==> src/rtl/s3g_pkg.sv <==
// s3g_pkg: shared types and constants for the s3g interrupt controller and packet transmitter
package s3g_pkg;
   typedef enum logic [1:0] {ST_IDLE, ST_REQ, ST_HOLD} int_state_t;
   localparam int INT_LOOPBACK = 31;
   localparam int INT_BE_COMPLETE = 30;
   localparam logic [15:0] REPORT_ID = 16'hFFFF;
   localparam logic [7:0] REPORT_CMD = 8'h50;
endpackage

==> src/rtl/s3g_int_timer.sv <==
// s3g_int_timer: loadable down-counter that saturates at zero
//   clk, rst_n    clock, asynchronous active-low reset
//   i_load        load i_load_val (has priority over i_en)
//   i_en          decrement by one while nonzero
//   o_zero        counter currently holds zero
module s3g_int_timer #(
   parameter int TIMER_W = 24
) (
   input  logic               clk,
   input  logic               rst_n,
   input  logic               i_load,
   input  logic               i_en,
   input  logic [TIMER_W-1:0] i_load_val,
   output logic               o_zero
);
   logic [TIMER_W-1:0] r_count;
   always_ff @(posedge clk or negedge rst_n)
      if (!rst_n) r_count <= '0;
      else if (i_load) r_count <= i_load_val;
      else if (i_en && r_count != '0) r_count <= r_count - 1'b1;
   assign o_zero = (r_count == '0);
endmodule

==> src/rtl/s3g_int_ctrl.sv <==
// s3g_int_ctrl: edge/level interrupt collector with mask, clear and periodic re-reporting
//   int_src                      interrupt sources, synchronous to clk
//   mode_wr/mode_data            per-channel mode, 1 = level, 0 = edge
//   mask_wr/mask_data            channel enables, 1 = enabled
//   clear_wr/clear_data          write-1-to-clear pending bits
//   ints_pending/ints_mask       pending and mask registers
//   report_req/report_data       report request and snapshot of pending & mask
//   report_ack                   one-cycle acceptance pulse from the transmitter
module s3g_int_ctrl import s3g_pkg::*; #(
   parameter int NUM_INTS     = 32,
   parameter int REPORT_TIMER = 15000,
   parameter int TIMER_W      = 24
) (
   input  logic                clk,
   input  logic                rst_n,
   input  logic [NUM_INTS-1:0] int_src,
   input  logic                mode_wr,
   input  logic [NUM_INTS-1:0] mode_data,
   input  logic                mask_wr,
   input  logic [NUM_INTS-1:0] mask_data,
   input  logic                clear_wr,
   input  logic [NUM_INTS-1:0] clear_data,
   output logic [NUM_INTS-1:0] ints_pending,
   output logic [NUM_INTS-1:0] ints_mask,
   output logic                report_req,
   output logic [NUM_INTS-1:0] report_data,
   input  logic                report_ack
);
   logic [NUM_INTS-1:0] r_int_prev, r_mode, r_pending, r_mask, r_reported, r_report_data;
   logic [NUM_INTS-1:0] w_set, w_clr, w_active, w_new;
   logic                w_load, w_en, w_zero;
   int_state_t          r_state, w_next;
   // level channels set while high, edge channels only on a rising edge
   assign w_set    = int_src & (r_mode | ~r_int_prev);
   assign w_clr    = clear_wr ? clear_data : '0;
   assign w_active = r_pending & r_mask;
   assign w_new    = w_active & ~r_reported;
   always_ff @(posedge clk or negedge rst_n)
      if (!rst_n) begin
         r_int_prev <= '0;
         r_pending  <= '0;
         r_mask     <= '1;
         r_mode     <= '0;
      end else begin
         r_int_prev <= int_src;
         r_pending  <= (r_pending & ~w_clr) | w_set;
         if (mask_wr) r_mask <= mask_data;
         if (mode_wr) r_mode <= mode_data;
      end
   // reported tracks the last snapshot sent so HOLD can spot newly active bits;
   // it is cleared whenever nothing is active so the next appearance counts as new
   always_ff @(posedge clk or negedge rst_n)
      if (!rst_n) begin
         r_reported    <= '0;
         r_report_data <= '0;
      end else if (r_state == ST_IDLE) begin
         r_reported <= w_active;
         if (|w_active) r_report_data <= w_active;
      end else if (r_state == ST_HOLD && ~|w_active) begin
         r_reported <= '0;
      end
   always_ff @(posedge clk or negedge rst_n)
      if (!rst_n) r_state <= ST_IDLE;
      else r_state <= w_next;
   always_comb begin
      w_next = r_state;
      case (r_state)
         ST_IDLE: w_next = |w_active ? ST_REQ : ST_IDLE;
         ST_REQ:  w_next = report_ack ? ST_HOLD : ST_REQ;
         ST_HOLD: w_next = (|w_new || w_zero) ? ST_IDLE : ST_HOLD;
         default: w_next = ST_IDLE;
      endcase
   end
   always_comb begin
      report_req = (r_state == ST_REQ);
      w_load     = report_req && report_ack;
      w_en       = (r_state == ST_HOLD);
   end
   s3g_int_timer #(.TIMER_W(TIMER_W)) u_timer (
      .clk        (clk),
      .rst_n      (rst_n),
      .i_load     (w_load),
      .i_en       (w_en),
      .i_load_val (TIMER_W'(REPORT_TIMER - 1)),
      .o_zero     (w_zero)
   );
   assign ints_pending = r_pending;
   assign ints_mask    = r_mask;
   assign report_data  = r_report_data;
endmodule

==> config.mk <==
export PLATFORM = asap7
export DESIGN_NAME = s3g_int_ctrl
export DESIGN_NICKNAME = d
export VERILOG_FILES = /design/src/rtl/s3g_pkg.sv /design/src/rtl/s3g_int_timer.sv /design/src/rtl/s3g_int_ctrl.sv
export SDC_FILE = /design/constraint.sdc
export NUM_CORES = 1
export LEC_CHECK = 0
export ABC_CLOCK_PERIOD_IN_PS = 580
export BUFFER_PORTS_ARGS = -buffer_cell BUFx3_ASAP7_75t_R
export CORE_MARGIN = 2
export CORE_UTILIZATION = 50
export CORNER = BC
export CTS_CLUSTER_DIAMETER = 40
export DETAILED_ROUTE_END_ITERATION = 8
export PLACE_DENSITY = 0.75
export SYNTH_ARGS = -nofsm -noshare
export SYNTH_HDL_FRONTEND = slang
export SYNTH_SLANG_ARGS = --single-unit
==> constraint.sdc <==
# times in ps, capacitances in fF
create_clock -name clk -period 580 [get_ports clk]
set_input_delay 29 -clock clk [delete_from_list [all_inputs] [get_ports clk]]
set_output_delay 29 -clock clk [all_outputs]
set_load 2 [all_outputs]
==> metrics.md, run 1 <==
| Metric | Value |
|---|---|
| DRC marker count from the first detailed-route iteration | `374` |
| Die footprint | `434.2 µm²` |
| Share of the cycle needed by the critical path after routing | `0.5144` |
| Data required time of the critical path | `635 ps` |
| M4 wire len | `933 µm` |
| Area growth syn-to-layout | `50.12%` |
| Library cells used by synthesis | `39` |
| Post-Syn Area | `141.7 µm²` |
| Worst supply voltage drop on vdd | `3.821 mV` |
| Overall overflow remaining after global route | `0` |
| Critical path startpoint | `ints_mask[24]$_DFFE_PN1P_` |
| Worst-skew pair later-pin latency | `74 ps` |
| CTS Buf Count | `26` |
| Power dissipated by switching net loads | `678.7 µW` |
| Floorplan Core Area | `275.7 µm²` |
| Starting utilization of the core area | `0.5141` |
| Delay of the slowest cell on the worst path | `101 ps` |
| Ratio of cells with drive above 1 in the final layout | `0.4441` |
| Highest-count cells in the layout ignoring fill and taps | `BUFx2, BUFx3, DFFASRHQNx1, TIEHIx1, INVx1` |
| Number of filler instances in the final layout | `946` |
| Unrepaired setup endpoints after global routing | `no` |
| Antenna-violating nets left | `0` |
| Leading cell type in the layout, fill and taps excluded | `BUFx2` |
| Slew at the pin closest to its max-slew limit | `305.4 ps` |
| Clock share of power | `0.289` |
| Total leakage power | `100.7 nW` |
| Worst-case clock skew | `5.754 ps` |
| Total routed wire length on the M2 layer | `1.311 mm` |
| Maximum level of the CTS H-tree | `1` |
| Wire per inst | `2.646 µm` |
| Antenna cell count | `0` |
| TritonCTS clock tree | `done` |
| Routed wire length | `5.106 mm` |
| Worst endpoint data arrival time | `353 ps` |
| Class of the most critical hold timing path | `primary input to flip-flop` |
| Largest buffer count on any clock path | `3` |
| Power per cell area | `9288 nW/µm²` |
| Routed via count | `13,580` |
| Slowest cell on crit path | `AND3x1` |
| Instance count of the mapped netlist | `903` |
| Internal power consumption | `1.298 mW` |
| DPL Wire Length | `2.824 mm` |
| Number of max-slew violations in the final report | `0` |
| Hold Violations, Final | `0` |
| Final core utilization | `0.7718` |
| Number of global-route vias before repair | `11,180` |
| Final critical delay including setup and external delays | `298.3 ps` |
| Post-synthesis sequential area ratio | `0.5830` |
| Die outline width | `20.84 µm` |
| Die H | `20.84 µm` |
| Top flip-flop cell by instance count after synthesis | `DFFASRHQNx1` |
| Worst Path Max Fanout | `33` |
| Clock root cell | `BUFx4` |
| Nature of the critical path endpoint | `flip-flop` |
| Synth Area per Inst | `0.1570 µm²` |
| Largest net degree at the start of global routing | `101` |
| Drt pass-1 iters | `5` |
| Row Count | `61` |
| Clock input transition at the sequential cells of the worst setup and hold paths | `13 ps` |
| Synthesis-stage register bit count | `218` |
| GRT Total Usage | `0.1125` |
| Highest Clock Rate | `3.352 GHz` |
| Fraction of power spent switching nets | `0.3434` |
| Highest routed metal layer | `M5` |
| Number of buffers inserted by port buffering | `230` |
| Yosys warnings | `1` |
| First-pass GRT wire length | `6.243 mm` |
| Critical hold path startpoint | `int_src[0]` |
| Non-filler instance count after layout | `1,930` |
| Combinational Power Share | `0.324` |
| Critical path, cell by cell | `OAI22x1 -> OR5x1 -> OR4x1 -> AND3x1 -> OAI21x1` |
| CTS Sinks | `218` |
| Status | `finished clean` |
| Max_cap viols | `0` |
| Post-detailed-route via-to-cell ratio | `7.034` |
| Remaining DRCs | `0` |
| Relative max-transition margin | `0.04559` |
| Relative contribution of sequential cells to total power | `0.388` |
| Type of origin of the critical path | `flip-flop` |
| Cell count after placement | `1,439` |
| Final setup violation count | `0` |
| CP Class | `flip-flop to flip-flop` |
| Proportion of register bits with asynchronous set or reset after synthesis | `1.000` |
| M3 routed WL | `2.517 mm` |
| RD Place Congestion | `0.5747` |
| Number of placed I/O pins | `231` |
| Final net count | `1,923` |
| Critical R2R Launch | `ints_mask[24]$_DFFE_PN1P_` |
| Final setup TNS | `0 ps` |
-- worst paths after layout --
check                      slack [ps]                          end  depth (start not counted)
max                               282   report_data[3]$_DFFE_PN0P_                          5
min                                 2      r_int_prev[0]$_DFF_PN0_                          5
max reg2reg                       282   report_data[3]$_DFFE_PN0P_                          5
min reg2reg                        39  report_data[27]$_DFFE_PN0P_                          1
max in group asynchronous         441  report_data[24]$_DFFE_PN0P_                          5
min in group asynchronous           7    ints_pending[9]$_DFF_PN0_                          4
-- final cells by class --
cell class / instances / area (µm²) / share of cell area
inverter: 173 / 7.567 / 0.03556
timing repair buffer: 677 / 53.00 / 0.2491
clock buffer: 46 / 7.844 / 0.03686
multi-input combinational: 475 / 48.58 / 0.2283
clock inverter: 1 / 0.07290 / 0.0003426
tap: 122 / 3.558 / 0.01672
sequential: 218 / 82.64 / 0.3884
tie: 218 / 9.535 / 0.04481
-- through the flow --
step | setup WS, ps | power (mW) | hold WS, ps | cell area [µm²]
after floorplan | 357.6 | 1.125 | 3.208 | 151.2
after global placement | 295.1 | 1.310 | 30.10 | 172.2
after detailed placement | 289.7 | 1.321 | 30.08 | 172.5
after CTS | 289.1 | 1.924 | -29.77 | 202.2
after global routing | 275.8 | 2.019 | -0.9031 | 212.8
final | 281.7 | 1.976 | 1.815 | 212.8
-- synthesized netlist by cell type (7+ instances only) --
library cell	count	area, µm²
NAND2x1	42	3.674
OA21x2	33	3.368
INVx1	173	7.567
DFFASRHQNx1	218	82.64
OA33x2	14	2.041
AO21x1	109	9.535
AND4x1	11	1.123
AND3x1	17	1.487
OAI22x1	15	2.187
OR3x4	7	0.9185
OAI21x1	70	8.165
NOR2x1	72	6.299
OR3x1	37	3.237
BUFx2	31	2.260
-- timing repair --
action,CTS,global route
hold endpoints to repair,168,95
hold buffers,298,146
setup buffers,0,0
endpoints found under the setup margin,0,0
gates resized for setup,0,0
-- worst max-delay path: cells and delay by family, from the launching register on --
kind / cells / cell delay (ps)
AO/OA/AOI/OAI: 2 / 43
flip-flops: 1 / 55
AND/OR/NAND/NOR: 3 / 167
-- routing by layer --
layer | global-route usage | up-vias
M5 | 0.04183 | 0
M1 | - | 4527
M7 | 0 | -
M6 | 0 | 0
M2 | 0.2287 | 7027
M3 | 0.2286 | 1726
M4 | 0.05504 | 295
-- logic make-up after synthesis --
group                     Yosys count  share of synthesized area
other                               1                  0.0003086
AOI/OAI and AO/OA                 261                     0.2000
and+or+nand+nor                   211                     0.1394
buffers and inverters             209                    0.07396
xor gates and xnor gates            3                   0.003394
DFF                               218                     0.5830
-- registers in the layout, summed over array words and instances (netlist names) --
signal,cells
r_state,2
r_int_prev,32
r_reported,32
r_mode,32
ints_mask,32
u_timer.r_count,24
ints_pending,32
report_data,32
-- power by group through the flow --
| stage | clock network [mW] | logic, mW | registers, mW |
|---|---|---|---|
| 2_1_floorplan | 0 | 0.379 | 0.746 |
| 3_3_place_gp | 0 | 0.541 | 0.769 |
| 3_5_place_dp | 0 | 0.552 | 0.769 |
| 4_1_cts | 0.560 | 0.603 | 0.761 |
| 5_1_grt | 0.585 | 0.663 | 0.771 |
| 6_report | 0.570 | 0.640 | 0.766 |
Note: power is estimated with default switching activity, not from simulation.
==> run 2: changes to the inputs <==
Settings changed: ABC_CLOCK_PERIOD_IN_PS 580 to 240, PLACE_DENSITY 0.75 to 0.78.
Clock period 580 ps to 240 ps, I/O delays scaled along.
==> run 2 against run 1 <==
The flow now finishes with violations (setup timing). Critical path type unchanged. Global-route usage rose by 1.1 points. Highest routed layer is now M7. Routed wire length rose by 36%. Worst setup slack worse by 290 ps. Hold slack worse by 0.99 ps. Combinational power grew to 2.9 times the previous value. Final area grew 9.8%. Die area did not move. Fmax grew 21%. Largest cell class unchanged. Flip-flop and latch count unchanged. Clock skew grew 1.0 ps. Non-clock buffer count is 286 higher. Register-to-register slack worse by 290 ps.
==> metrics.md, run 2 (synthesis results as in run 1) <==
| Metric | Value |
|---|---|
| Status | `finished, violations left (was finished clean)` |
| Violated checks | `setup timing` |
| Pre-CTS worst setup slack | `13.60 ps (was 289.7 ps)` |
| Final setup violation count | `9 (was 0)` |
| Area growth syn-to-layout | `64.87% (was 50.12%)` |
| M4 wire len | `1.823 mm (was 933 µm)` |
| TritonCTS clock tree | `done (unchanged)` |
| Total leakage power | `114.6 nW (was 100.7 nW)` |
| Largest buffer count on any clock path | `3 (unchanged)` |
| Relative max-transition margin | `0.4481 (was 0.04559)` |
| Routed wire length | `6.935 mm (was 5.106 mm)` |
| Number of placed I/O pins | `231 (unchanged)` |
| Overall overflow remaining after global route | `0 (unchanged)` |
| Largest net degree at the start of global routing | `68 (was 101)` |
| Number of filler instances in the final layout | `580 (was 946)` |
| RD Place Congestion | `0.5782 (was 0.5747)` |
| CTS Sinks | `218 (unchanged)` |
| Die H | `20.84 µm (unchanged)` |
| Die footprint | `434.2 µm² (unchanged)` |
| Type of origin of the critical path | `flip-flop (unchanged)` |
| Clock root cell | `BUFx4 (unchanged)` |
| Power per cell area | `21,080 nW/µm² (was 9288 nW/µm²)` |
| GRT Total Usage | `0.1236 (was 0.1125)` |
| DRC marker count from the first detailed-route iteration | `776 (was 374)` |
| Post-detailed-route via-to-cell ratio | `7.597 (was 7.034)` |
| Routed via count | `16,810 (was 13,580)` |
| Final net count | `2,209 (was 1,923)` |
| Highest Clock Rate | `4.070 GHz (was 3.352 GHz)` |
| M3 routed WL | `3.043 mm (was 2.517 mm)` |
| Antenna-violating nets left | `0 (unchanged)` |
| Ratio of cells with drive above 1 in the final layout | `0.5194 (was 0.4441)` |
| Maximum level of the CTS H-tree | `1 (unchanged)` |
| Total routed wire length on the M2 layer | `1.520 mm (was 1.311 mm)` |
| Number of max-slew violations in the final report | `0 (unchanged)` |
| Class of the most critical hold timing path | `primary input to flip-flop (unchanged)` |
| Leading cell type in the layout, fill and taps excluded | `BUFx2 (unchanged)` |
| Worst-skew pair later-pin latency | `76 ps (was 74 ps)` |
| Nature of the critical path endpoint | `flip-flop (unchanged)` |
| Number of global-route vias before repair | `11,730 (was 11,180)` |
| Clock input transition at the sequential cells of the worst setup and hold paths | `14 ps (was 13 ps)` |
| Remaining DRCs | `0 (unchanged)` |
| Data required time of the critical path | `297 ps (was 635 ps)` |
| Floorplan Core Area | `275.7 µm² (unchanged)` |
| Slew at the pin closest to its max-slew limit | `176.6 ps (was 305.4 ps)` |
| Wire per inst | `3.134 µm (was 2.646 µm)` |
| Starting utilization of the core area | `0.5141 (unchanged)` |
| Number of buffers inserted by port buffering | `230 (unchanged)` |
| CP Class | `flip-flop to flip-flop (unchanged)` |
| Hold Violations, Final | `0 (unchanged)` |
| Worst supply voltage drop on vdd | `8.726 mV (was 3.821 mV)` |
| Slowest cell on crit path | `DFFASRHQNx1 (was AND3x1)` |
| Final critical delay including setup and external delays | `245.7 ps (was 298.3 ps)` |
| DPL Wire Length | `2.942 mm (was 2.824 mm)` |
| Worst endpoint data arrival time | `303 ps (was 353 ps)` |
| Max_cap viols | `0 (unchanged)` |
| Final core utilization | `0.8476 (was 0.7718)` |
| Share of the cycle needed by the critical path after routing | `1.024 (was 0.5144)` |
| First-pass GRT wire length | `6.779 mm (was 6.243 mm)` |
| Antenna cell count | `0 (unchanged)` |
| Drt pass-1 iters | `4 (was 5)` |
| Worst Path Max Fanout | `20 (was 33)` |
| Total power after layout | `4.927 mW (was 1.976 mW)` |
| Die outline width | `20.84 µm (unchanged)` |
| Minimum setup slack in the final design | `-5.682 ps (was 281.7 ps)` |
| CTS Buf Count | `26 (unchanged)` |
| Critical path, cell by cell | `NOR2x1 -> OR5x1 -> OR4x1 -> AND3x1 -> BUFx3 -> OAI21x1 (was OAI22x1 -> OR5x1 -> OR4x1 -> AND3x1 -> OAI21x1)` |
| Highest-count cells in the layout ignoring fill and taps | `BUFx2, BUFx3, DFFASRHQNx1, TIEHIx1, INVx1 (unchanged)` |
| Number of instances resized during post-cts repair | `0 (unchanged)` |
| Worst-case clock skew | `6.796 ps (was 5.754 ps)` |
| Row Count | `61 (unchanged)` |
| Delay of the slowest cell on the worst path | `58 ps (was 101 ps)` |
## run 2: cell count changes in the layout (fill, tap and decap cells not counted), sizes merged
| cell | change |
|---|---|
| CKINVDC | +1 |
| BUF | +283 |
| INV | -1 |
## run 2: area by class of cell
type / count / area (µm²) / share of cell area
Clock buffer: 43 / 6.561 / 0.02807
Timing Repair Buffer: 963 / 74.91 / 0.3205
Sequential cell: 218 / 82.64 / 0.3536
Multi-Input combinational cell: 475 / 48.58 / 0.2079
Inverter: 173 / 7.567 / 0.03238
Tie cell: 218 / 9.535 / 0.04080
Tap cell: 122 / 3.558 / 0.01522
Clock inverter: 1 / 0.3499 / 0.001497
## run 2: repair_timing
item | CTS | global route
hold endpoints to repair | 356 | 139
hold buffers | 312 | 361
setup buffers | 0 | 0
## run 2: routing by layer
metal / vias up / share of wire / global-route usage
M1: 5096 / - / -
M6: 4 / 0.0065 / 0.0001391
M4: 511 / 0.26 / 0.06006
M7: - / 0.00029 / 0.001299
M5: 55 / 0.072 / 0.03887
M3: 2968 / 0.44 / 0.2570
M2: 8178 / 0.22 / 0.2499
## run 2: stage by stage
step	hold slack (ps)	area (µm²)	std cells	TNS [ps]
after floorplan	-13.79	151.2	1120	0
after global placement	13.01	177.7	1496	0
after detailed placement	13.13	177.7	1496	0
after CTS	-47.03	207.4	1852	0
after global routing	-0.7775	233.7	2213	-9.366
final	0.8228	233.7	2213	-22.26
## run 2: power by group
group / switching (mW) / internal, mW
Combinational: 0.973 / 0.854
Clock: 0.550 / 0.692
Sequential: 0.316 / 1.54
## run 2: worst max-delay path: cells and delay by family, from the launching register on
family / cells / cell delay [ps]
AOI/OAI and AO/OA: 1 / 19
buffers and inverters: 1 / 27
DFF: 1 / 58
and+or+nand+nor: 4 / 107
## run 2: worst paths after layout
path	start	to	slack, ps	cells after the start
setup / recovery	ints_mask[13]$_DFFE_PN1P_	report_data[7]$_DFFE_PN0P_	-6	6
setup reg to reg	ints_mask[13]$_DFFE_PN1P_	report_data[7]$_DFFE_PN0P_	-6	6
min in group asynchronous	rst_n	r_int_prev[8]$_DFF_PN0_	10	6
max in group asynchronous	rst_n	ints_mask[17]$_DFFE_PN1P_	121	7
hold / removal	clear_data[13]	ints_pending[13]$_DFF_PN0_	0.8	7
hold reg to reg	report_data[27]$_DFFE_PN0P_	report_data[27]$_DFFE_PN0P_	40	1
==> run 3: changes to the inputs <==
Settings changed: SETUP_SLACK_MARGIN set to 30.0.
==> run 3 against run 2 <==
The flow now finishes without violations. Clock skew up 0.42 ps. Power is 2.0% higher. Routed wire length rose by 1.9%. Critical endpoint is now r_reported[19]$_DFFE_PN0P_. Largest power group is now combinational cells.
==> metrics.md, run 3 (synthesis results as in run 1) <==
| Metric | Value |
|---|---|
| Status | `finished clean (was finished, violations left)` |
| Starting utilization of the core area | `0.5141 (unchanged)` |
| Post-route cell area | `235.8 µm² (was 233.7 µm²)` |
| Highest Clock Rate | `4.462 GHz (was 4.070 GHz)` |
| DRC marker count from the first detailed-route iteration | `727 (was 776)` |
| Unrepaired setup endpoints after global routing | `yes` |
| Total routed wire length on the M2 layer | `1.549 mm (was 1.520 mm)` |
| Worst-skew pair later-pin latency | `76 ps (about the same)` |
| Type of origin of the critical path | `flip-flop (unchanged)` |
| Worst-case clock skew | `7.214 ps (was 6.796 ps)` |
| M3 routed WL | `3.117 mm (was 3.043 mm)` |
| CP dominant cell by count | `OR4x1` |
| Worst Path Max Fanout | `32 (was 20)` |
| RD Place Congestion | `0.5673 (was 0.5782)` |
| Critical path, cell by cell | `OAI22x1 -> OR4x1 -> OR4x1 -> AOI21x1 -> BUFx6f -> OAI21x1 (was NOR2x1 -> OR5x1 -> OR4x1 -> AND3x1 -> BUFx3 -> OAI21x1)` |
| Slew at the pin closest to its max-slew limit | `159.9 ps (was 176.6 ps)` |
| Number of max-slew violations in the final report | `0 (unchanged)` |
| Pre-CTS worst setup slack | `7.409 ps (was 13.60 ps)` |
| Number of placed I/O pins | `231 (unchanged)` |
| Power per cell area | `21,310 nW/µm² (was 21,080 nW/µm²)` |
| CP Class | `flip-flop to flip-flop (unchanged)` |
| DPL Wire Length | `2.940 mm (was 2.942 mm)` |
| CTS Sinks | `218 (unchanged)` |
| First-pass GRT wire length | `6.947 mm (was 6.779 mm)` |
| Max_cap viols | `0 (unchanged)` |
| TritonCTS clock tree | `done (unchanged)` |
| Share of the cycle needed by the critical path after routing | `0.9338 (was 1.024)` |
| Die footprint | `434.2 µm² (unchanged)` |
| Worst endpoint data arrival time | `291 ps (was 303 ps)` |
| Slowest cell on crit path | `DFFASRHQNx1 (unchanged)` |
| Final critical delay including setup and external delays | `224.1 ps (was 245.7 ps)` |
| Hold Violations, Final | `0 (unchanged)` |
| Die H | `20.84 µm (unchanged)` |
| Clock input transition at the sequential cells of the worst setup and hold paths | `17 ps (was 14 ps)` |
| Largest buffer count on any clock path | `3 (unchanged)` |
| Antenna-violating nets left | `0 (unchanged)` |
| Relative max-transition margin | `0.5005 (was 0.4481)` |
| Leading cell type in the layout, fill and taps excluded | `BUFx2 (unchanged)` |
| Nature of the critical path endpoint | `flip-flop (unchanged)` |
| Routed wire length | `7.069 mm (was 6.935 mm)` |
| Final net count | `2,226 (was 2,209)` |
| Wire per inst | `3.169 µm (was 3.134 µm)` |
| Worst supply voltage drop on vdd | `8.226 mV (was 8.726 mV)` |
| Overall overflow remaining after global route | `0 (unchanged)` |
| GRT Total Usage | `0.1261 (was 0.1236)` |
| Final setup TNS | `0 ps (was -22.26 ps)` |
| Die outline width | `20.84 µm (unchanged)` |
| Cell count after placement | `1,485 (was 1,496)` |
| Area growth syn-to-layout | `66.36% (was 64.87%)` |
| Total power after layout | `5.025 mW (was 4.927 mW)` |
| Data required time of the critical path | `307 ps (was 297 ps)` |
| Class of the most critical hold timing path | `primary input to flip-flop (unchanged)` |
| CTS Buf Count | `26 (unchanged)` |
| Highest-count cells in the layout ignoring fill and taps | `BUFx2, BUFx3, DFFASRHQNx1, TIEHIx1, INVx1 (unchanged)` |
| Number of buffers inserted by port buffering | `230 (unchanged)` |
| Non-filler instance count after layout | `2,231 (was 2,213)` |
| Row Count | `61 (unchanged)` |
| Minimum setup slack in the final design | `15.89 ps (was -5.682 ps)` |
| Number of global-route vias before repair | `12,160 (was 11,730)` |
| Remaining DRCs | `0 (unchanged)` |
| Total leakage power | `117.6 nW (was 114.6 nW)` |
| M4 wire len | `1.861 mm (was 1.823 mm)` |
| Placed Area | `176.8 µm² (was 177.7 µm²)` |
| Largest net degree at the start of global routing | `65 (was 68)` |
| Drt pass-1 iters | `7 (was 4)` |
| Antenna cell count | `0 (unchanged)` |
| Floorplan Core Area | `275.7 µm² (unchanged)` |
| Clock root cell | `BUFx4 (unchanged)` |
| Ratio of cells with drive above 1 in the final layout | `0.5258 (was 0.5194)` |
| Maximum level of the CTS H-tree | `1 (unchanged)` |
| Delay of the slowest cell on the worst path | `62 ps (was 58 ps)` |
| Routed via count | `17,250 (was 16,810)` |
| Number of filler instances in the final layout | `546 (was 580)` |
| Final setup violation count | `0 (was 9)` |
| Post-detailed-route via-to-cell ratio | `7.732 (was 7.597)` |
-- run 3: cell type report --
type / instances / area [µm²] / area share
flip-flops and latches: 218 / 82.64 / 0.3504
repair buffers: 980 / 76.63 / 0.3250
multi-input cells: 475 / 48.86 / 0.2072
tie cells: 218 / 9.535 / 0.04044
well taps: 122 / 3.558 / 0.01509
inverters: 173 / 7.567 / 0.03209
clock buffers: 44 / 6.940 / 0.02943
clock inverters: 1 / 0.08748 / 0.0003710
-- run 3: path summary, 6_finish.rpt --
check | start | to | slack [ps] | depth (start not counted)
hold / removal | clear_data[1] | ints_pending[1]$_DFF_PN0_ | 1 | 7
hold reg to reg | report_data[14]$_DFFE_PN0P_ | report_data[14]$_DFFE_PN0P_ | 39 | 1
setup reg to reg | ints_mask[9]$_DFFE_PN1P_ | r_reported[19]$_DFFE_PN0P_ | 16 | 6
min in group asynchronous | rst_n | r_reported[4]$_DFFE_PN0P_ | 1 | 5
setup / recovery | ints_mask[9]$_DFFE_PN1P_ | r_reported[19]$_DFFE_PN0P_ | 16 | 6
max in group asynchronous | rst_n | ints_mask[25]$_DFFE_PN1P_ | 167 | 5
-- run 3: timing repair --
action / CTS / global route
gates cloned: 0 / 1
setup buffers: 27 / 7
hold buffers: 313 / 353
pin swaps: 2 / 3
endpoints found under the setup margin: 55 / 43
hold endpoints to repair: 282 / 142
gates resized for setup: 6 / 7
-- run 3: layer usage --
| layer | global-route usage | vias up | part of all wire |
|---|---|---|---|
| M1 | - | 5131 | - |
| M2 | 0.2466 | 8266 | 0.22 |
| M3 | 0.2643 | 3242 | 0.44 |
| M4 | 0.06498 | 562 | 0.26 |
| M5 | 0.04211 | 50 | 0.072 |
| M6 | 0.001947 | 0 | 0.0044 |
| M7 | 0 | - | 0 |
-- run 3: metrics by stage --
stage,utilization,hold WS [ps]
floorplan,-,-13.79
global placement,0.6411,12.93
detailed placement,0.6411,13.05
CTS,0.7589,-46.99
global route,0.8553,0.7366
finish,0.8553,1.283
-- run 3: critical path: cells and delay by family (launching register included) --
family	cells	cell delay (ps)
and+or+nand+nor	2	65
AOI/OAI and AO/OA	3	44
DFF	1	62
buffers and inverters	1	29
-- run 3: report_power, final --
part | total (mW) | leakage [nW] | internal (mW) | switching [mW]
registers | 1.86 | 25.1 | 1.54 | 0.317
logic | 1.88 | 86.4 | 0.885 | 0.996
clock network | 1.29 | 6.00 | 0.735 | 0.552
total | 5.03 | 118 | 3.16 | 1.86
